This design was run with a modified .lib file in place of the original IHP SG13G2 PDK's. Gate delays, capacitances and power were changed (see the excerpt below), so these are not the results of the original IHP SG13G2. The PDK's .lef, .gds and wire RC files are unchanged.

### src/rtl/rx_pkg.sv
// rx_pkg: shared state type, default sizes and timing helper for the serial frame receiver
//   Build option RX_PARITY_EN adds the PARITY state and moves the stop sample one bit later.
package rx_pkg;
   localparam int RX_DATA_W_DEF = 5;
   localparam int RX_OVS_DEF = 4;
`ifdef RX_PARITY_EN
   typedef enum logic [2:0] {IDLE, START, DATA, PARITY, STOP} rx_state_t;
`else
   typedef enum logic [1:0] {IDLE, START, DATA, STOP} rx_state_t;
`endif
   // cycles from t0 (first cycle the synchronised line is seen low) to the stop-bit sample
   function automatic int rx_stop_offset(input int data_w, input int ovs);
`ifdef RX_PARITY_EN
      return ovs / 2 + (data_w + 2) * ovs;
`else
      return ovs / 2 + (data_w + 1) * ovs;
`endif
   endfunction
endpackage

### src/rtl/rx_bit_timer.sv
// rx_bit_timer: oversample cycle counter with bit-boundary and mid-bit flags
//   clk, rstn : clock, asynchronous active-low reset
//   en        : count while a frame is in progress
//   clr       : synchronous clear, wins over en
//   tc        : count == OVS-1, end of a bit period
//   mid       : count == OVS/2-1, centre of the start bit
module rx_bit_timer #(
   parameter int OVS = 4
) (
   input  logic clk,
   input  logic rstn,
   input  logic en,
   input  logic clr,
   output logic tc,
   output logic mid
);
   localparam int CW = $clog2(OVS);
   logic [CW-1:0] clk_cnt;
   always_ff @(posedge clk or negedge rstn)
      if (!rstn) clk_cnt <= '0;
      else clk_cnt <= clr ? '0 : en ? clk_cnt + CW'(1) : clk_cnt;
   assign tc = clk_cnt == CW'(OVS - 1);
   assign mid = clk_cnt == CW'(OVS / 2 - 1);
endmodule

### src/rtl/rx_frame_receiver.sv
// rx_frame_receiver: oversampled serial frame receiver with start detection and valid/ready output
//   clk, rstn  : clock, asynchronous active-low reset
//   rx_data    : serial line, idles high, LSB first
//   rx_word    : received word, held while rx_valid
//   rx_valid   : word available until rx_valid && rx_ready
//   rx_ready   : consumer accept
//   frame_err  : one-cycle pulse, stop bit sampled low
//   overrun    : one-cycle pulse, completion while the previous word was unaccepted
//   busy       : receiver not idle
//   parity_err : one-cycle pulse with a completion whose parity is wrong (RX_PARITY_EN only)
//   Build option RX_PARITY_EN adds a parity bit between data and stop (parameter PARITY_ODD).
module rx_frame_receiver
   import rx_pkg::*;
#(
   parameter int DATA_W = RX_DATA_W_DEF,
   parameter int OVS = RX_OVS_DEF,
   parameter int SYNC_STAGES = 2
`ifdef RX_PARITY_EN
   , parameter bit PARITY_ODD = 1'b0
`endif
) (
   input  logic              clk,
   input  logic              rstn,
   input  logic              rx_data,
   output logic [DATA_W-1:0] rx_word,
   output logic              rx_valid,
   input  logic              rx_ready,
   output logic              frame_err,
   output logic              overrun,
`ifdef RX_PARITY_EN
   output logic              parity_err,
`endif
   output logic              busy
);
   localparam int BW = $clog2(DATA_W + 1);
   logic [SYNC_STAGES-1:0] sync;
   logic s, s_prev;
   rx_state_t state, state_nx;
   logic [BW-1:0] bit_cnt;
   logic [DATA_W-1:0] sh;
   logic tc, mid, cnt_clr, shift, bit_clr, done_ok, done_bad;
`ifdef RX_PARITY_EN
   logic par_load, par_bit;
`endif
   assign s = sync[SYNC_STAGES-1];
   assign busy = state != IDLE;
   rx_bit_timer #(.OVS(OVS)) u_timer (
      .clk (clk),
      .rstn(rstn),
      .en  (busy),
      .clr (cnt_clr),
      .tc  (tc),
      .mid (mid)
   );
   always_ff @(posedge clk or negedge rstn)
      if (!rstn) begin
         sync <= '1;
         s_prev <= 1'b1;
      end else begin
         sync <= {sync[SYNC_STAGES-2:0], rx_data};
         s_prev <= s;
      end
   always_comb begin
      state_nx = state;
      cnt_clr = 1'b0;
      shift = 1'b0;
      bit_clr = 1'b0;
      done_ok = 1'b0;
      done_bad = 1'b0;
`ifdef RX_PARITY_EN
      par_load = 1'b0;
`endif
      case (state)
         IDLE:
            if (s_prev && !s) begin
               state_nx = START;
               cnt_clr = 1'b1;
            end
         START:
            if (mid) begin
               cnt_clr = 1'b1;
               bit_clr = 1'b1;
               state_nx = s ? IDLE : DATA;
            end
         DATA:
            if (tc) begin
               shift = 1'b1;
               cnt_clr = 1'b1;
`ifdef RX_PARITY_EN
               if (bit_cnt == BW'(DATA_W - 1)) state_nx = PARITY;
`else
               if (bit_cnt == BW'(DATA_W - 1)) state_nx = STOP;
`endif
            end
`ifdef RX_PARITY_EN
         PARITY:
            if (tc) begin
               par_load = 1'b1;
               cnt_clr = 1'b1;
               state_nx = STOP;
            end
`endif
         STOP:
            if (tc) begin
               cnt_clr = 1'b1;
               done_ok = s;
               done_bad = !s;
               state_nx = IDLE;
            end
         default: state_nx = IDLE;
      endcase
   end
   // rx_word only changes when the holding slot is free or being emptied this cycle
   always_ff @(posedge clk or negedge rstn)
      if (!rstn) begin
         state <= IDLE;
         bit_cnt <= '0;
         sh <= '0;
         rx_word <= '0;
         rx_valid <= 1'b0;
         frame_err <= 1'b0;
         overrun <= 1'b0;
      end else begin
         state <= state_nx;
         bit_cnt <= bit_clr ? '0 : shift ? bit_cnt + BW'(1) : bit_cnt;
         if (shift) sh <= DATA_W'({s, sh} >> 1);
         if (done_ok && (!rx_valid || rx_ready)) rx_word <= sh;
         rx_valid <= done_ok | (rx_valid & ~rx_ready);
         frame_err <= done_bad;
         overrun <= done_ok & rx_valid & ~rx_ready;
      end
`ifdef RX_PARITY_EN
   always_ff @(posedge clk or negedge rstn)
      if (!rstn) begin
         par_bit <= 1'b0;
         parity_err <= 1'b0;
      end else begin
         if (par_load) par_bit <= s;
         parity_err <= done_ok & ((^{sh, par_bit}) != PARITY_ODD);
      end
`endif
endmodule

### config.mk
export PLATFORM = ihp-sg13g2
export DESIGN_NAME = rx_frame_receiver
export DESIGN_NICKNAME = d
export VERILOG_FILES = /design/src/rtl/rx_pkg.sv /design/src/rtl/rx_bit_timer.sv /design/src/rtl/rx_frame_receiver.sv
export SDC_FILE = /design/constraint.sdc
export NUM_CORES = 1
export LEC_CHECK = 0
export BUFFER_PORTS_ARGS = -buffer_cell sg13g2_buf_2
export CAP_MARGIN = 15
export CORE_ASPECT_RATIO = 0.9
export CORE_MARGIN = 25
export CORE_UTILIZATION = 40
export DETAILED_ROUTE_END_ITERATION = 8
export LIB_FILES = /design/modified/sg13g2_stdcell_typ_1p20V_25C.lib
export MAX_ROUTING_LAYER = Metal4
export SLEW_MARGIN = 25
export SYNTH_ARGS = -nofsm -noshare
export SYNTH_HDL_FRONTEND = slang
export SYNTH_SLANG_ARGS = --single-unit
export TNS_END_PERCENT = 10
### constraint.sdc
create_clock -name clk -period 1.48 [get_ports clk]
set_input_delay 0.148 -clock clk [delete_from_list [all_inputs] [get_ports clk]]
set_output_delay 0.148 -clock clk [all_outputs]
set_load 0.03 [all_outputs]
### ihp-sg13g2_excerpts/config.mk
# Excerpt of ihp-sg13g2/config.mk
# The design's config.mk overrides what is set with ?=.
export DONT_USE_CELLS += \
sg13g2_lgcp_1 \
sg13g2_sighold \
sg13g2_slgcp_1 \
sg13g2_dfrbp_2
export MIN_ROUTING_LAYER    ?= Metal2
export MAX_ROUTING_LAYER    ?= Metal5
### ihp-sg13g2_excerpts/tech.lef
# Excerpt of ihp-sg13g2/lef/sg13g2_tech.lef
LAYER Metal2
  TYPE ROUTING ;
  DIRECTION VERTICAL ;
  PITCH 0.48 ;
  WIDTH 0.20 ;
END Metal2
LAYER Metal3
  TYPE ROUTING ;
  DIRECTION HORIZONTAL ;
  PITCH 0.42 ;
  WIDTH 0.20 ;
END Metal3
LAYER Metal4
  TYPE ROUTING ;
  DIRECTION VERTICAL ;
  PITCH 0.48 ;
  WIDTH 0.20 ;
END Metal4
LAYER Metal5
  TYPE ROUTING ;
  DIRECTION HORIZONTAL ;
  PITCH 0.42 ;
  WIDTH 0.20 ;
END Metal5
# Excerpt of ihp-sg13g2/lef/sg13g2_stdcell.lef
SITE CoreSite
  CLASS CORE ;
  SIZE 0.48 BY 3.78 ;
END CoreSite
### ihp-sg13g2_excerpts/setRC.tcl
# Excerpt of ihp-sg13g2/setRC.tcl
# Resistance in kohm and capacitance in pF, per um of wire. Final timing uses extracted values instead.
set_layer_rc -layer Metal2 -resistance 2.53519E-03 -capacitance 1.69121E-04
set_layer_rc -layer Metal3 -resistance 1.54329E-03 -capacitance 1.82832E-04
set_layer_rc -layer Metal4 -resistance 6.31424E-04 -capacitance 1.66454E-04
set_layer_rc -layer Metal5 -resistance 6.84051E-04 -capacitance 8.57431E-05
set_wire_rc -signal -resistance 2.07259E-03 -capacitance 1.73072E-04
set_wire_rc -clock -resistance 2.48603E-03 -capacitance 1.44812E-04
### ihp-sg13g2_excerpts/modified/cells.lib
/* modified .lib: these are not the original PDK's values */
/* Excerpt of the modified library that the flow read. Cells: for some kinds of gate, the type with
   the most instances after synthesis of the first run. Some cells of the worst setup path after
   layout of the first run are included. Delay tables are given for some arcs of that path, cut to
   the rows and columns near its slews and loads. Where several tables fit an arc's edges, the
   slowest sets its delay; tables that set no delay on this path are left out. Further tables are
   examples, with their first few index points only. Everything else is left out. */
/* /design/modified/sg13g2_stdcell_typ_1p20V_25C.lib (modified) */
library (sg13g2_stdcell_typ_1p20V_25C) {
  delay_model : table_lookup;
  capacitive_load_unit (1,pf);
  leakage_power_unit : "1pW";
  time_unit : "1ns";
  voltage_unit : "1V";
  nom_voltage : 1.2;
  power_lut_template (POWER_7x7ds1) {
    variable_1 : input_transition_time;
    variable_2 : total_output_net_capacitance;
  }
  lu_table_template (TIMING_DELAY_7x7ds1) {
    variable_1 : input_net_transition;
    variable_2 : total_output_net_capacitance;
  }
  power_lut_template (passive_POWER_7x1ds1) {
    variable_1 : input_transition_time;
  }
  cell (sg13g2_a21oi_1) {
    area : 9.072;
    cell_leakage_power : 182.018;
    pin (Y) {
      direction : "output";
      function : "!((A1*A2)+B1)";
      timing () {
        related_pin : "A1";
        timing_sense : negative_unate;
        timing_type : combinational;
        cell_rise (TIMING_DELAY_7x7ds1) {
          index_1 ("0.0186, 0.0966, 0.174");
          index_2 ("0.001, 0.0234");
          values ( \
            "0.0544158, 0.207295", \
            "0.0842714, 0.244948", \
            "0.100614, 0.276604" \
          );
        }
      }
    }
    pin (A1) {
      direction : "input";
      capacitance : 0.00343587;
    }
    pin (A2) {
      direction : "input";
      capacitance : 0.00347642;
    }
    pin (B1) {
      direction : "input";
      capacitance : 0.00328125;
    }
  }
  cell (sg13g2_and2_1) {
    area : 9.072;
    cell_leakage_power : 265.587;
    pin (X) {
      direction : "output";
      function : "(A*B)";
      timing () {
        related_pin : "A";
        timing_sense : positive_unate;
        timing_type : combinational;
        cell_rise (TIMING_DELAY_7x7ds1) {
          index_1 ("0.0186, 0.0966");
          index_2 ("0.001, 0.0234");
          values ( \
            "0.0649715, 0.13238", \
            "0.0965175, 0.16488" \
          );
        }
      }
    }
    pin (A) {
      direction : "input";
      capacitance : 0.00302565;
    }
    pin (B) {
      direction : "input";
      capacitance : 0.00301798;
    }
  }
  cell (sg13g2_buf_1) {
    area : 7.2576;
    pin (X) {
      direction : "output";
      function : "A";
      timing () {
        related_pin : "A";
        timing_sense : positive_unate;
        timing_type : combinational;
        cell_fall (TIMING_DELAY_7x7ds1) {
          index_1 ("0.0966, 0.174, 0.3294");
          index_2 ("0.001, 0.0234");
          values ( \
            "0.0846265, 0.140715", \
            "0.104367, 0.161829", \
            "0.131398, 0.192643" \
          );
        }
      }
    }
    pin (A) {
      direction : "input";
      capacitance : 0.00215022;
    }
  }
  cell (sg13g2_buf_16) {
    area : 45.36;
    cell_leakage_power : 1357.68;
    pin (X) {
      direction : "output";
      function : "A";
      internal_power () {
        related_pin : "A";
        rise_power (POWER_7x7ds1) {
          index_1 ("0.0186, 0.0966");
          index_2 ("0.001, 0.3744, 0.624");
          values ( \
            "0.0476109, 0.052983, 0.0533411", \
            "0.0468622, 0.0505909, 0.0518284" \
          );
        }
      }
    }
    pin (A) {
      direction : "input";
      capacitance : 0.0161974;
    }
  }
  cell (sg13g2_dfrbpq_1) {
    area : 48.9888;
    cell_leakage_power : 536.042;
    pin (Q) {
      direction : "output";
      function : "IQ";
    }
    pin (CLK) {
      direction : "input";
      capacitance : 0.00274198;
      internal_power () {
        rise_power (passive_POWER_7x1ds1) {
          index_1 ("0.0186, 0.0966");
          values ( \
            "0.00894791, 0.00863501" \
          );
        }
      }
    }
    pin (D) {
      direction : "input";
      capacitance : 0.00140542;
    }
    pin (RESET_B) {
      direction : "input";
      capacitance : 0.00503579;
    }
    ff (IQ,IQN) {
      clear : "RESET_B'";
      clocked_on : "CLK";
      next_state : "D";
    }
  }
  cell (sg13g2_dfrbpq_2) {
    area : 50.8032;
    pin (Q) {
      direction : "output";
      function : "IQ";
      timing () {
        related_pin : "CLK";
        timing_sense : non_unate;
        timing_type : rising_edge;
        cell_rise (TIMING_DELAY_7x7ds1) {
          index_1 ("0.0186, 0.0966, 0.174");
          index_2 ("0.001, 0.0468, 0.078");
          values ( \
            "0.27634, 0.394754, 0.466627", \
            "0.338296, 0.456695, 0.528513", \
            "0.38068, 0.499052, 0.570803" \
          );
        }
      }
    }
    pin (CLK) {
      direction : "input";
      capacitance : 0.00275127;
    }
    pin (D) {
      direction : "input";
      capacitance : 0.00140905;
    }
    pin (RESET_B) {
      direction : "input";
      capacitance : 0.00507941;
    }
    ff (IQ,IQN) {
      clear : "RESET_B'";
      clocked_on : "CLK";
      next_state : "D";
    }
  }
  cell (sg13g2_inv_1) {
    area : 5.4432;
    cell_leakage_power : 100.805;
    pin (Y) {
      direction : "output";
      function : "!(A)";
      timing () {
        related_pin : "A";
        timing_sense : negative_unate;
        timing_type : combinational;
        cell_rise (TIMING_DELAY_7x7ds1) {
          index_1 ("0.0186, 0.0966");
          index_2 ("0.001, 0.0234");
          values ( \
            "0.0234438, 0.0967825", \
            "0.0454101, 0.145212" \
          );
        }
      }
    }
    pin (A) {
      direction : "input";
      capacitance : 0.00341227;
    }
  }
  cell (sg13g2_mux2_1) {
    area : 18.144;
    cell_leakage_power : 317.777;
    pin (X) {
      direction : "output";
      function : "(!S*A0)+(S*A1)";
      timing () {
        related_pin : "S";
        timing_sense : negative_unate;
        timing_type : combinational;
        when : "(A0 * !A1)";
        cell_fall (TIMING_DELAY_7x7ds1) {
          index_1 ("0.0186, 0.0966, 0.174");
          index_2 ("0.001, 0.0234, 0.039");
          values ( \
            "0.182961, 0.270183, 0.317871", \
            "0.227029, 0.314156, 0.362005", \
            "0.255111, 0.342082, 0.390127" \
          );
        }
      }
      internal_power () {
        related_pin : "S";
        rise_power (POWER_7x7ds1) {
          index_1 ("0.0186, 0.0966");
          index_2 ("0.001, 0.0234, 0.039");
          values ( \
            "0.010166, 0.0105923, 0.0106231", \
            "0.0100637, 0.0104683, 0.0105337" \
          );
        }
      }
    }
    pin (A0) {
      direction : "input";
      capacitance : 0.00378155;
    }
    pin (A1) {
      direction : "input";
      capacitance : 0.00392307;
    }
    pin (S) {
      direction : "input";
      capacitance : 0.00686842;
    }
  }
  cell (sg13g2_nand4_1) {
    area : 10.8864;
    cell_leakage_power : 82.4146;
    pin (Y) {
      direction : "output";
      function : "!(A*B*C*D)";
      timing () {
        related_pin : "D";
        timing_sense : negative_unate;
        timing_type : combinational;
        cell_fall (TIMING_DELAY_7x7ds1) {
          index_1 ("0.0186, 0.0966, 0.174");
          index_2 ("0.001, 0.0234");
          values ( \
            "0.141855, 0.446122", \
            "0.186038, 0.495874", \
            "0.216315, 0.535976" \
          );
        }
      }
    }
    pin (A) {
      direction : "input";
      capacitance : 0.00269877;
    }
    pin (B) {
      direction : "input";
      capacitance : 0.00282972;
    }
    pin (C) {
      direction : "input";
      capacitance : 0.00284733;
    }
    pin (D) {
      direction : "input";
      capacitance : 0.00281938;
    }
  }
  cell (sg13g2_nor2_1) {
    area : 7.2576;
    cell_leakage_power : 107.801;
    pin (Y) {
      direction : "output";
      function : "!(A+B)";
    }
    pin (A) {
      direction : "input";
      capacitance : 0.00307109;
    }
    pin (B) {
      direction : "input";
      capacitance : 0.00294825;
    }
  }
  cell (sg13g2_nor3_2) {
    area : 16.3296;
    pin (Y) {
      direction : "output";
      function : "!(A+B+C)";
      timing () {
        related_pin : "C";
        timing_sense : negative_unate;
        timing_type : combinational;
        cell_rise (TIMING_DELAY_7x7ds1) {
          index_1 ("0.0186, 0.0966");
          index_2 ("0.001, 0.0468, 0.078");
          values ( \
            "0.0504647, 0.276343, 0.425927", \
            "0.0757849, 0.308295, 0.45866" \
          );
        }
      }
    }
    pin (A) {
      direction : "input";
      capacitance : 0.00581729;
    }
    pin (B) {
      direction : "input";
      capacitance : 0.00580932;
    }
    pin (C) {
      direction : "input";
      capacitance : 0.00562757;
    }
  }
  cell (sg13g2_o21ai_1) {
    area : 9.072;
    cell_leakage_power : 172.23;
    pin (Y) {
      direction : "output";
      function : "!((A1+A2)*B1)";
      timing () {
        related_pin : "A1";
        timing_sense : negative_unate;
        timing_type : combinational;
        cell_rise (TIMING_DELAY_7x7ds1) {
          index_1 ("0.0186, 0.0966");
          index_2 ("0.001, 0.0234");
          values ( \
            "0.0915729, 0.306369", \
            "0.130627, 0.350764" \
          );
        }
      }
    }
    pin (A1) {
      direction : "input";
      capacitance : 0.0034727;
    }
    pin (A2) {
      direction : "input";
      capacitance : 0.00344082;
    }
    pin (B1) {
      direction : "input";
      capacitance : 0.00330592;
    }
  }
  cell (sg13g2_or3_1) {
    area : 12.7008;
    cell_leakage_power : 120.704;
    pin (X) {
      direction : "output";
      function : "(A+B+C)";
      timing () {
        related_pin : "A";
        timing_sense : positive_unate;
        timing_type : combinational;
        cell_rise (TIMING_DELAY_7x7ds1) {
          index_1 ("0.0186, 0.0966, 0.174");
          index_2 ("0.001, 0.0234");
          values ( \
            "0.0587463, 0.120299", \
            "0.0959522, 0.157864", \
            "0.121247, 0.184153" \
          );
        }
      }
    }
    pin (A) {
      direction : "input";
      capacitance : 0.00360598;
    }
    pin (B) {
      direction : "input";
      capacitance : 0.00351341;
    }
    pin (C) {
      direction : "input";
      capacitance : 0.00334028;
    }
  }
  cell (sg13g2_xor2_1) {
    area : 14.5152;
    cell_leakage_power : 173.728;
    pin (X) {
      direction : "output";
      function : "(A^B)";
      timing () {
        related_pin : "A";
        timing_sense : non_unate;
        timing_type : combinational;
        cell_rise (TIMING_DELAY_7x7ds1) {
          index_1 ("0.0186, 0.0966");
          index_2 ("0.001, 0.0234, 0.039");
          values ( \
            "0.0610752, 0.198294, 0.292274", \
            "0.0908332, 0.232718, 0.327004" \
          );
        }
      }
    }
    pin (A) {
      direction : "input";
      capacitance : 0.00563036;
    }
    pin (B) {
      direction : "input";
      capacitance : 0.0050329;
    }
  }
}
(results with the modified .lib)
Cells and area after synthesis of the first run, for the excerpt's cell types
{"lib_cell": "dfrbpq_1", "count": 23, "total_area_um2": 1126.7}
{"lib_cell": "mux2_1", "count": 12, "total_area_um2": 217.7}
{"lib_cell": "inv_1", "count": 9, "total_area_um2": 49.0}
{"lib_cell": "nor2_1", "count": 6, "total_area_um2": 43.5}
{"lib_cell": "buf_16", "count": 4, "total_area_um2": 181.4}
{"lib_cell": "a21oi_1", "count": 4, "total_area_um2": 36.3}
{"lib_cell": "nand4_1", "count": 3, "total_area_um2": 32.7}
{"lib_cell": "and2_1", "count": 3, "total_area_um2": 27.2}
{"lib_cell": "o21ai_1", "count": 2, "total_area_um2": 18.1}
{"lib_cell": "nor3_2", "count": 1, "total_area_um2": 16.3}
{"lib_cell": "xor2_1", "count": 1, "total_area_um2": 14.5}
{"lib_cell": "or3_1", "count": 1, "total_area_um2": 12.7}
{"lib_cell": "types not in the excerpt (12)", "count": 17, "total_area_um2": 177.8}
{"lib_cell": "all cells", "count": 86, "total_area_um2": 1954.1}

Worst setup path after layout of the first run, arc by arc
With extracted wires. A load is pins plus wire; the timer also models wire resistance, so a delay can differ from the table's value at that load.
{"block": "layout_path_start", "path_kind": "register -> register", "launch_clk_at_ns": 0.1786}
{"lib_cell": "dfrbpq_2", "arc": "CLK->Q", "edges": "rise->rise", "input_wire_delay_ns": 0.0000, "in_slew_ns": 0.0407, "output_load_pF": 0.0230, "arc_delay_ns": 0.3505}
{"lib_cell": "nand4_1", "arc": "D->Y", "edges": "rise->fall", "input_wire_delay_ns": 0.0005, "in_slew_ns": 0.0965, "output_load_pF": 0.0029, "arc_delay_ns": 0.2119}
{"lib_cell": "buf_1", "arc": "A->X", "edges": "fall->fall", "input_wire_delay_ns": 0.0000, "in_slew_ns": 0.1426, "output_load_pF": 0.0163, "arc_delay_ns": 0.1351}
{"lib_cell": "nor3_2", "arc": "C->Y", "edges": "fall->rise", "input_wire_delay_ns": 0.0003, "in_slew_ns": 0.0605, "output_load_pF": 0.0029, "arc_delay_ns": 0.0738}
{"lib_cell": "buf_2", "arc": "A->X", "edges": "rise->rise", "input_wire_delay_ns": 0.0000, "in_slew_ns": 0.0671, "output_load_pF": 0.0432, "arc_delay_ns": 0.1428}
{"lib_cell": "mux2_1", "arc": "S->X", "edges": "rise->fall", "input_wire_delay_ns": 0.0003, "in_slew_ns": 0.0960, "output_load_pF": 0.0020, "arc_delay_ns": 0.2306}
{"block": "layout_path_end", "arrival_ns": 1.3246, "t_required_ns": 1.4667, "slack_ns": 0.1422}

(results with the modified .lib)
==> metrics.md, run 1 <==
| Metric | Value |
|---|---|
| Status | `finished, final reports clean` |
| GRT Overall Usage | `0.0366` |
| WL final | `2570 µm` |
| Sequential fraction of the synthesis area | `0.577` |
| CTS root buffer | `buf_4` |
| CP Data Required Time | `1.47 ns` |
| Post-DP HPWL | `2010 µm` |
| Leading area contributor after synthesis | `dfrbpq_1` |
| First-pass GRT wire length | `4310 µm` |
| Clk buf depth | `2` |
| Slowest CP cell | `dfrbpq_2` |
| Clk slew on worst S/H paths | `0.04 ns` |
| WHS | `0.0912 ns` |
| Count leader, synth | `dfrbpq_1` |
| RSZ-0062 raised after global routing | `no` |
| Vias in the first global route | `715` |
| Max_cap viols | `0` |
| I/O pin count | `13` |
| Count of cell types in the netlist | `24` |
| CTS tree | `done` |
| Setup crit start kind | `flop` |
| DRC viols | `0` |
| TritonCTS Buffers | `5` |
| Layout area overhead | `5.76%` |
| Final setup fails | `0` |
| Maximum resistive drop on vdd | `2.19 mV` |
| Wirelength per Cell | `23.0 µm` |
| # port buffers | `12` |
| Worst skew pair latency | `0.18 ns` |
| Final Power | `1640 µW` |
| Pleak | `0.283 µW` |
| Die width | `124 µm` |
| Syn avg cell area | `22.7 µm²` |
| Fmax | `0.747 GHz` |
| Placement Setup Slack | `0.111 ns` |
| Rel. slew slack | `0.910` |
| Synth Net Count | `90` |
| Tapcell Cnt | `0` |
| Slew of the pin with the lowest slew margin | `0.226 ns` |
| Post-Route Utilization | `0.441` |
| Full die area | `14400 µm²` |
| Dominant synthesized flop cell | `dfrbpq_1` |
| Pwr per Cell Area | `794 nW/µm²` |
| Setup CP Type | `reg2reg` |
| Metal4 Routed Length | `57 µm` |
| Synth Instances | `86` |
| Crit-path max FO | `5` |
| Synth top area share | `0.577` |
| Gp weighted congestion | `0.572` |
| Post-Syn Area | `1950 µm²` |
| Vias post-DR | `682` |
| Min Tclk post-route | `1.34 ns` |
| Crit end category | `flop` |
| Top cells by count, synth | `dfrbpq_1 (23), mux2_1 (12), inv_1 (9)` |
| Drt via density | `6.09` |
| Max stage delay on crit path | `0.35 ns` |
| DR pass1 iterations | `4` |
| Number of synthesized register bits | `23` |
| Largest net degree at the start of global routing | `9` |
| Starting Density | `0.417` |
| Critical Path AT | `1.32 ns` |
| Largest cells by area after synthesis | `dfrbpq_1 (58%), mux2_1 (11%), buf_16 (9.3%)` |
| Initial antenna violation count | `0` |
| Metal2 wire length | `1320 µm` |
| Hold Path Class | `in2reg` |
| Final-stage net count | `117` |
| Cell row count | `17` |
| Drt initial violations | `16` |
| Ratio of cells with drive above 1 in the final layout | `0.232` |
| Crit-path cells | `nand4_1 > buf_1 > nor3_2 > buf_2 > mux2_1` |
| Final-report hold violation count | `0` |
| Total gr overflow | `0` |
| Max H-tree Level | `2` |
| Final Cycle Share | `0.904` |
| Hold buffers post-CTS | `0` |
| Pins over their fanout limit | `0` |
| TritonCTS Sinks | `23` |
| Metal3 wire length | `1190 µm` |
| Max layer used | `Metal4` |
| Yosys warns | `1` |
| Final Max Slew Viols | `0` |
| Final Skew | `0.000963 ns` |
| Residual antenna-violating net count after detailed routing | `0` |
| Chip Height | `116 µm` |
| Final setup margin | `0.142 ns` |
| ANT cells | `0` |
| Core Box Area | `4690 µm²` |
[registers in the layout (all words and copies together) (netlist names)]
register,cells
rx_word,5
sh,5
bit_cnt,3
state,2
sync,2
u_timer.clk_cnt,2
frame_err,1
overrun,1
rx_valid,1
s_prev,1
[critical path, delay by kind of cell (launching register included)]
family	cells	cell delay, ns
buffers and inverters	2	0.28
DFF	1	0.35
muxes	1	0.23
and+or+nand+nor	2	0.28
[cell families after synthesis]
logic type,Yosys count,share of synthesized area
and+or+nand+nor,27,0.132
DFF,23,0.577
buffers and inverters,13,0.118
muxes,12,0.111
AOI/OAI and AO/OA,10,0.0548
xor gates and xnor gates,1,0.00743
[placed cells by master (no fill, tap or decap)]
master and instances:
buf_2 14, nand4_1 3, or2_1 1, nor2_1 6, nor3_1 1, nor4_1 2
buf_1 10, or3_1 1, nor3_2 1, mux2_1 12, xor2_1 1, o21ai_1 2
dfrbpq_1 19, inv_1 9, nor2_2 1, a21oi_1 4, nand2_1 1, a22oi_1 1
buf_4 6, nand3_1 2, a21o_1 1, nor2b_1 3, and3_1 1, and2_1 3
dfrbpq_2 4, a221oi_1 2, nand2b_1 1
[power breakdown]
group | switching (µW) | internal (µW)
sequential | 92.5 | 883
clock | 121 | 89.1
combinational | 266 | 189
total | 479 | 1160
[timing repair]
item / 4_1_cts / 5_1_grt
setup buffers: 0 / 0
gates resized for setup: 0 / 1
setup endpoints to repair: 0 / 5
[layer usage]
metal | vias up | GRT usage
Metal1 | 369 | -
Metal2 | 304 | 0.0653
Metal3 | 9 | 0.0426
Metal4 | 0 | 0
Metal5 | - | -
[area by class of cell]
cell class                 count  area [µm²]
multi-input combinational     50         597
fill                         277        2620
sequential                    23        1130
timing repair buffer          24         205
inverter                       9        49.0
clock buffer                   6        81.6
[worst paths after layout]
| check | from | to | cells past startpoint | slack (ns) |
|---|---|---|---|---|
| worst max-delay path | state[1]$_DFFE_PN0P_ | rx_word[0]$_DFFE_PN0P_ | 5 | 0.14 |
| worst max register to register | state[1]$_DFFE_PN0P_ | rx_word[0]$_DFFE_PN0P_ | 5 | 0.14 |
| worst min-delay path | rx_data | sync[0]$_DFF_PN1_ | 2 | 0.09 |
| min in group asynchronous | rstn | state[1]$_DFFE_PN0P_ | 1 | 0.26 |
| max in group asynchronous | rstn | sync[0]$_DFF_PN1_ | 2 | 0.90 |
| worst min register to register | sync[0]$_DFF_PN1_ | sync[1]$_DFF_PN1_ | 0 | 0.33 |
[metrics by stage]
step           setup TNS, ns  instance area [µm²]  cells
6_report                   0                 2070    112
3_3_place_gp               0                 1980    106
4_1_cts                    0                 2060    112
5_1_grt                    0                 2070    112
3_5_place_dp               0                 1980    106
2_1_floorplan        -0.0109                 1960     86
Note: power is estimated with default switching activity, not from simulation.
==> run 2: changes to the inputs <==
--- a/config.mk
+++ b/config.mk
@@ -13,6 +13,7 @@
 export DETAILED_ROUTE_END_ITERATION = 8
 export LIB_FILES = /design/modified/sg13g2_stdcell_typ_1p20V_25C.lib
 export MAX_ROUTING_LAYER = Metal4
+export SETUP_SLACK_MARGIN = 0.3
 export SLEW_MARGIN = 25
 export SYNTH_ARGS = -nofsm -noshare
 export SYNTH_HDL_FRONTEND = slang
(results with the modified .lib)
==> run 2 against run 1 <==
Effect of this change: final cell count grew 8.0%; highest routed layer unchanged; wire length grew 14%; critical path depth is 1 lower; die area unchanged.
==> metrics.md, run 2 (synthesized netlist as in run 1, its figures left out) <==
| Metric | Value |
|---|---|
| Slew of the pin with the lowest slew margin | `0.225 ns` |
| Reg-to-Reg End | `u_timer.clk_cnt[0]$_DFFE_PN0P_` |
| Full die area | `14400 µm²` |
| Hold Path Class | `in2reg` |
| Tapcell Cnt | `0` |
| First-pass GRT wire length | `4670 µm` |
| CTS tree | `done` |
| CTS root buffer | `buf_4` |
| Layout area overhead | `10.2%` |
| HP Start | `rx_data` |
| Post-DP HPWL | `2010 µm` |
| Hold buffers post-CTS | `0` |
| Crit-path max FO | `5` |
| Initial antenna violation count | `0` |
| Clk buf depth | `2` |
| Status | `finished, final reports clean` |
| Hold Path Cell Cnt | `2` |
| WHS Endpoint | `sync[0]$_DFF_PN1_` |
| Total gr overflow | `0` |
| Vias in the first global route | `754` |
| Largest regs | `rx_word x5, sh x5, bit_cnt x3` |
| Final-stage net count | `126` |
| Maximum resistive drop on vdd | `4.19 mV` |
| # port buffers | `12` |
| Pins over their fanout limit | `0` |
| Vias post-DR | `741` |
| DR pass1 iterations | `4` |
| Final Max Slew Viols | `0` |
| Drt via density | `6.12` |
| Final setup fails | `0` |
| Final Skew | `0.00233 ns` |
| ANT cells | `0` |
| Setup CP Type | `reg2reg` |
| TritonCTS Sinks | `23` |
| Leading cell types in the layout, fill and taps excluded | `dfrbpq_1 (19), buf_2 (16), buf_1 (16)` |
| Clk slew on worst S/H paths | `0.04 ns` |
| Gp weighted congestion | `0.572` |
| Min Tclk post-route | `1.31 ns` |
| Chip Height | `116 µm` |
| WL final | `2920 µm` |
| Crit end category | `flop` |
| FF-to-FF setup slack | `0.17 ns` |
| Fmax | `0.763 GHz` |
| Drt initial violations | `25` |
| Rel. slew slack | `0.910` |
| Max H-tree Level | `2` |
| Commonest non-fill, non-tap cell in the layout | `dfrbpq_1` |
| Pleak | `0.273 µW` |
| Final-report hold violation count | `0` |
| Starting Density | `0.417` |
| TritonCTS Buffers | `5` |
| Largest net degree at the start of global routing | `9` |
| Critical Path AT | `1.25 ns` |
| Reg2Reg Launch Point | `state[1]$_DFFE_PN0P_` |
| Final Cycle Share | `0.885` |
| Final Power | `1710 µW` |
| Residual antenna-violating net count after detailed routing | `0` |
| Max_cap viols | `0` |
| Die width | `124 µm` |
| WHS | `0.0927 ns` |
| Setup crit start kind | `flop` |
| DRC viols | `0` |
| GRT Overall Usage | `0.0399` |
| CP Data Required Time | `1.42 ns` |
| Ratio of cells with drive above 1 in the final layout | `0.248` |
| RSZ-0062 raised after global routing | `yes` |
| Pwr per Cell Area | `793 nW/µm²` |
| I/O pin count | `13` |
| Wirelength per Cell | `24.1 µm` |
| Worst skew pair latency | `0.18 ns` |
| FF-to-FF path depth | `4` |
| Cell row count | `17` |
| Core Box Area | `4690 µm²` |
run 2: cell count changes in the layout (fill, tap and decap cells not counted), sizes merged:
cell,change
buf,+9
run 2: power breakdown:
group          switching, µW  internal [µW]
clock network            121           89.1
registers               82.3            883
logic                    314            218
total                    518           1190
run 2: metal layers:
layer / up-vias / GRT usage / routed length, µm
Metal3: 28 / 0.0441 / 1270
Metal1: 387 / - / -
Metal5: - / - / 0
Metal2: 326 / 0.0745 / 1540
Metal4: 0 / 0 / 115
run 2: how the worst max path moves through the flow:
| stage | endpoint | startpoint | slack [ns] | cells past startpoint |
|---|---|---|---|---|
| floorplan | rx_word[0]$_DFFE_PN0P_ | state[1]$_DFFE_PN0P_ | -0.002 | 4 |
| global placement | rx_word[4]$_DFFE_PN0P_ | u_timer.clk_cnt[1]$_DFFE_PN0P_ | 0.15 | 5 |
| detailed placement | rx_word[3]$_DFFE_PN0P_ | u_timer.clk_cnt[1]$_DFFE_PN0P_ | 0.11 | 5 |
| CTS | rx_word[0]$_DFFE_PN0P_ | u_timer.clk_cnt[0]$_DFFE_PN0P_ | 0.22 | 5 |
| global route | rx_word[3]$_DFFE_PN0P_ | state[1]$_DFFE_PN0P_ | 0.11 | 5 |
| finish | u_timer.clk_cnt[0]$_DFFE_PN0P_ | state[1]$_DFFE_PN0P_ | 0.17 | 4 |
run 2: final cells by class:
class | instances | area [µm²]
fill | 275 | 2530
multi-input combinational | 50 | 597
sequential | 23 | 1130
timing repair buffer | 33 | 290
inverter | 9 | 50.8
clock buffer | 6 | 81.6
run 2: worst max-delay path, cell delays in order, from the launching register on:
cell and delay (ns):
dfrbpq_2 0.34, buf_1 0.12, nor2_1 0.20, nand3_1 0.29
o21ai_1 0.12
run 2: metrics by stage:
step	setup TNS, ns	cells	instance area (µm²)	utilization	worst slack (ns)
after detailed placement	0	106	1980	0.423	0.111
after global routing	0	121	2150	0.459	0.109
final	0	121	2150	0.459	0.170
after CTS	0	118	2130	0.455	0.221
after floorplan	-0.0109	86	1960	-	-0.00218
after global placement	0	106	1980	0.423	0.151
run 2: timing repair:
item | 4_1_cts | 5_1_grt
resized for setup | 6 | 0
setup endpoints to repair | 14 | 19
pin swaps | 2 | 1
setup buffers | 6 | 3
==> run 3: changes to the inputs <==
--- a/config.mk
+++ b/config.mk
@@ -7,13 +7,16 @@
 export LEC_CHECK = 0
 export BUFFER_PORTS_ARGS = -buffer_cell sg13g2_buf_2
 export CAP_MARGIN = 15
+export CELL_PAD_IN_SITES_DETAIL_PLACEMENT = 1
+export CELL_PAD_IN_SITES_GLOBAL_PLACEMENT = 2
 export CORE_ASPECT_RATIO = 0.9
 export CORE_MARGIN = 25
-export CORE_UTILIZATION = 40
+export CORE_UTILIZATION = 38
+export CTS_BUF_LIST = sg13g2_buf_8
 export DETAILED_ROUTE_END_ITERATION = 8
 export LIB_FILES = /design/modified/sg13g2_stdcell_typ_1p20V_25C.lib
 export MAX_ROUTING_LAYER = Metal4
-export SETUP_SLACK_MARGIN = 0.3
+export PLACE_DENSITY_LB_ADDON = 0.1
 export SLEW_MARGIN = 25
 export SYNTH_ARGS = -nofsm -noshare
 export SYNTH_HDL_FRONTEND = slang
(results with the modified .lib)
==> run 3 against run 2 <==
Effect of this change: total power increased by 3.4%; clock skew increased by 0.0015 ns; first-iteration DRC count decreased by 48%; combinational power decreased by 12%; final area decreased by 0.59%; largest cell class unchanged.
==> metrics.md, run 3 (synthesized netlist as in run 1, its figures left out) <==
| Metric | Value |
|---|---|
| Vias in the first global route | `774` |
| Worst Setup SP | `u_timer.clk_cnt[0]$_DFFE_PN0P_` |
| Core Box Area | `4810 µm²` |
| Slew of the pin with the lowest slew margin | `0.221 ns` |
| Starting Density | `0.406` |
| Final setup fails | `0` |
| Hold buffers post-CTS | `0` |
| TritonCTS Sinks | `23` |
| Final-stage net count | `119` |
| HP Start | `rx_data` |
| Initial antenna violation count | `0` |
| Crit-path max FO | `6` |
| Clk buf depth | `2` |
| First-pass GRT wire length | `4870 µm` |
| Status | `finished, final reports clean` |
| Chip Height | `118 µm` |
| I/O pin count | `13` |
| Setup repair bufs after CTS | `0` |
| Rel. slew slack | `0.912` |
| FF-to-FF path depth | `5` |
| Crit-path cells | `nand4_1 > buf_1 > nor3_2 > buf_8 > mux2_1` |
| Final Max Slew Viols | `0` |
| Min Tclk post-route | `1.33 ns` |
| FF-to-FF setup slack | `0.15 ns` |
| Final-report hold violation count | `0` |
| Setup crit start kind | `flop` |
| Largest net degree at the start of global routing | `8` |
| GRT Overall Usage | `0.0425` |
| Ratio of cells with drive above 1 in the final layout | `0.207` |
| Fmax | `0.751 GHz` |
| Pins over their fanout limit | `0` |
| Slowest CP cell | `dfrbpq_2` |
| Wirelength per Cell | `25.7 µm` |
| Die width | `126 µm` |
| Crit end category | `flop` |
| Pwr per Cell Area | `825 nW/µm²` |
| # port buffers | `12` |
| Worst skew pair latency | `0.14 ns` |
| DRC viols | `0` |
| Maximum resistive drop on vdd | `4.38 mV` |
| TritonCTS Buffers | `5` |
| Gp weighted congestion | `0.586` |
| Hold Path Cell Cnt | `2` |
| Largest regs | `rx_word x5, sh x5, bit_cnt x3` |
| Drt initial violations | `13` |
| Total gr overflow | `0` |
| Tapcell Cnt | `0` |
| Full die area | `14800 µm²` |
| Post-DP HPWL | `2280 µm` |
| PostCTS Resize Cnt | `0` |
| DR pass1 iterations | `4` |
| Max_cap viols | `0` |
| Setup CP Type | `reg2reg` |
| Hold Path Class | `in2reg` |
| Reg-to-Reg End | `rx_word[3]$_DFFE_PN0P_` |
| RSZ-0062 raised after global routing | `no` |
| Cell row count | `17` |
| ANT cells | `0` |
| Max stage delay on crit path | `0.36 ns` |
| CTS root buffer | `buf_8` |
| Pleak | `0.274 µW` |
| Reg2Reg Launch Point | `u_timer.clk_cnt[0]$_DFFE_PN0P_` |
| Commonest non-fill, non-tap cell in the layout | `dfrbpq_1` |
| Final Cycle Share | `0.899` |
| Clk slew on worst S/H paths | `0.03 ns` |
| Final Skew | `0.00386 ns` |
| Residual antenna-violating net count after detailed routing | `0` |
| CP Data Required Time | `1.42 ns` |
| Vias post-DR | `687` |
| Drt via density | `5.92` |
| Layout area overhead | `9.56%` |
| CTS tree | `done` |
| Post-Route Utilization | `0.445` |
| WHS | `0.139 ns` |
| WHS Endpoint | `sync[0]$_DFF_PN1_` |
| Critical Path AT | `1.27 ns` |
| Max H-tree Level | `2` |
| WL final | `2990 µm` |
| Leading cell types in the layout, fill and taps excluded | `dfrbpq_1 (20), buf_2 (13), inv_1 (12), mux2_1 (12), buf_1 (12)` |
[run 3: cell count changes in the layout (fill, tap and decap cells not counted)]
cell	change
buf_4	-6
buf_8	+5
buf_1	-4
inv_1	+4
buf_2	-3
dfrbpq_1	+1
dfrbpq_2	-1
inv_2	-1
[run 3: cell type report]
class / instances / area (µm²)
Timing Repair Buffer: 26 / 229
Multi-Input combinational cell: 50 / 597
Fill cell: 322 / 2670
Inverter: 9 / 49.0
Clock inverter: 3 / 16.3
Sequential cell: 23 / 1130
Clock buffer: 5 / 118
[run 3: how the worst max path moves through the flow]
stage | end | slack [ns] | cells after the start
after floorplan | rx_word[0]$_DFFE_PN0P_ | -0.002 | 4
after global placement | rx_word[2]$_DFFE_PN0P_ | 0.18 | 5
after detailed placement | rx_word[3]$_DFFE_PN0P_ | 0.15 | 5
after CTS | rx_word[3]$_DFFE_PN0P_ | 0.14 | 5
after global routing | u_timer.clk_cnt[1]$_DFFE_PN0P_ | 0.05 | 5
final | rx_word[3]$_DFFE_PN0P_ | 0.15 | 5
[run 3: where the power goes]
group	internal (µW)	switching [µW]
Sequential	884	93.7
Clock	167	156
Combinational	195	271
[run 3: routing by layer]
layer,track usage,vias to the layer above,wire [µm]
Metal1,-,373,-
Metal2,0.0646,314,1420
Metal3,0.0583,0,1570
Metal4,0,0,0
Metal5,-,-,0
[run 3: through the flow]
stage          cells  worst slack [ns]  setup TNS, ns  area [µm²]  total power [µW]
6_report         116             0.149              0        2140              1770
5_1_grt          116            0.0521              0        2140              1890
4_1_cts          116             0.139              0        2140              1790
3_5_place_dp     108             0.148              0        2010              1460
3_3_place_gp     108             0.183              0        2010              1460
2_1_floorplan     86          -0.00218        -0.0109        1960              1450
[run 3: critical path, delay by kind of cell, from the launching register on]
| family | cells | cell delay, ns |
|---|---|---|
| and+or+nand+nor | 2 | 0.32 |
| buffers and inverters | 2 | 0.24 |
| DFF | 1 | 0.36 |
| muxes | 1 | 0.21 |
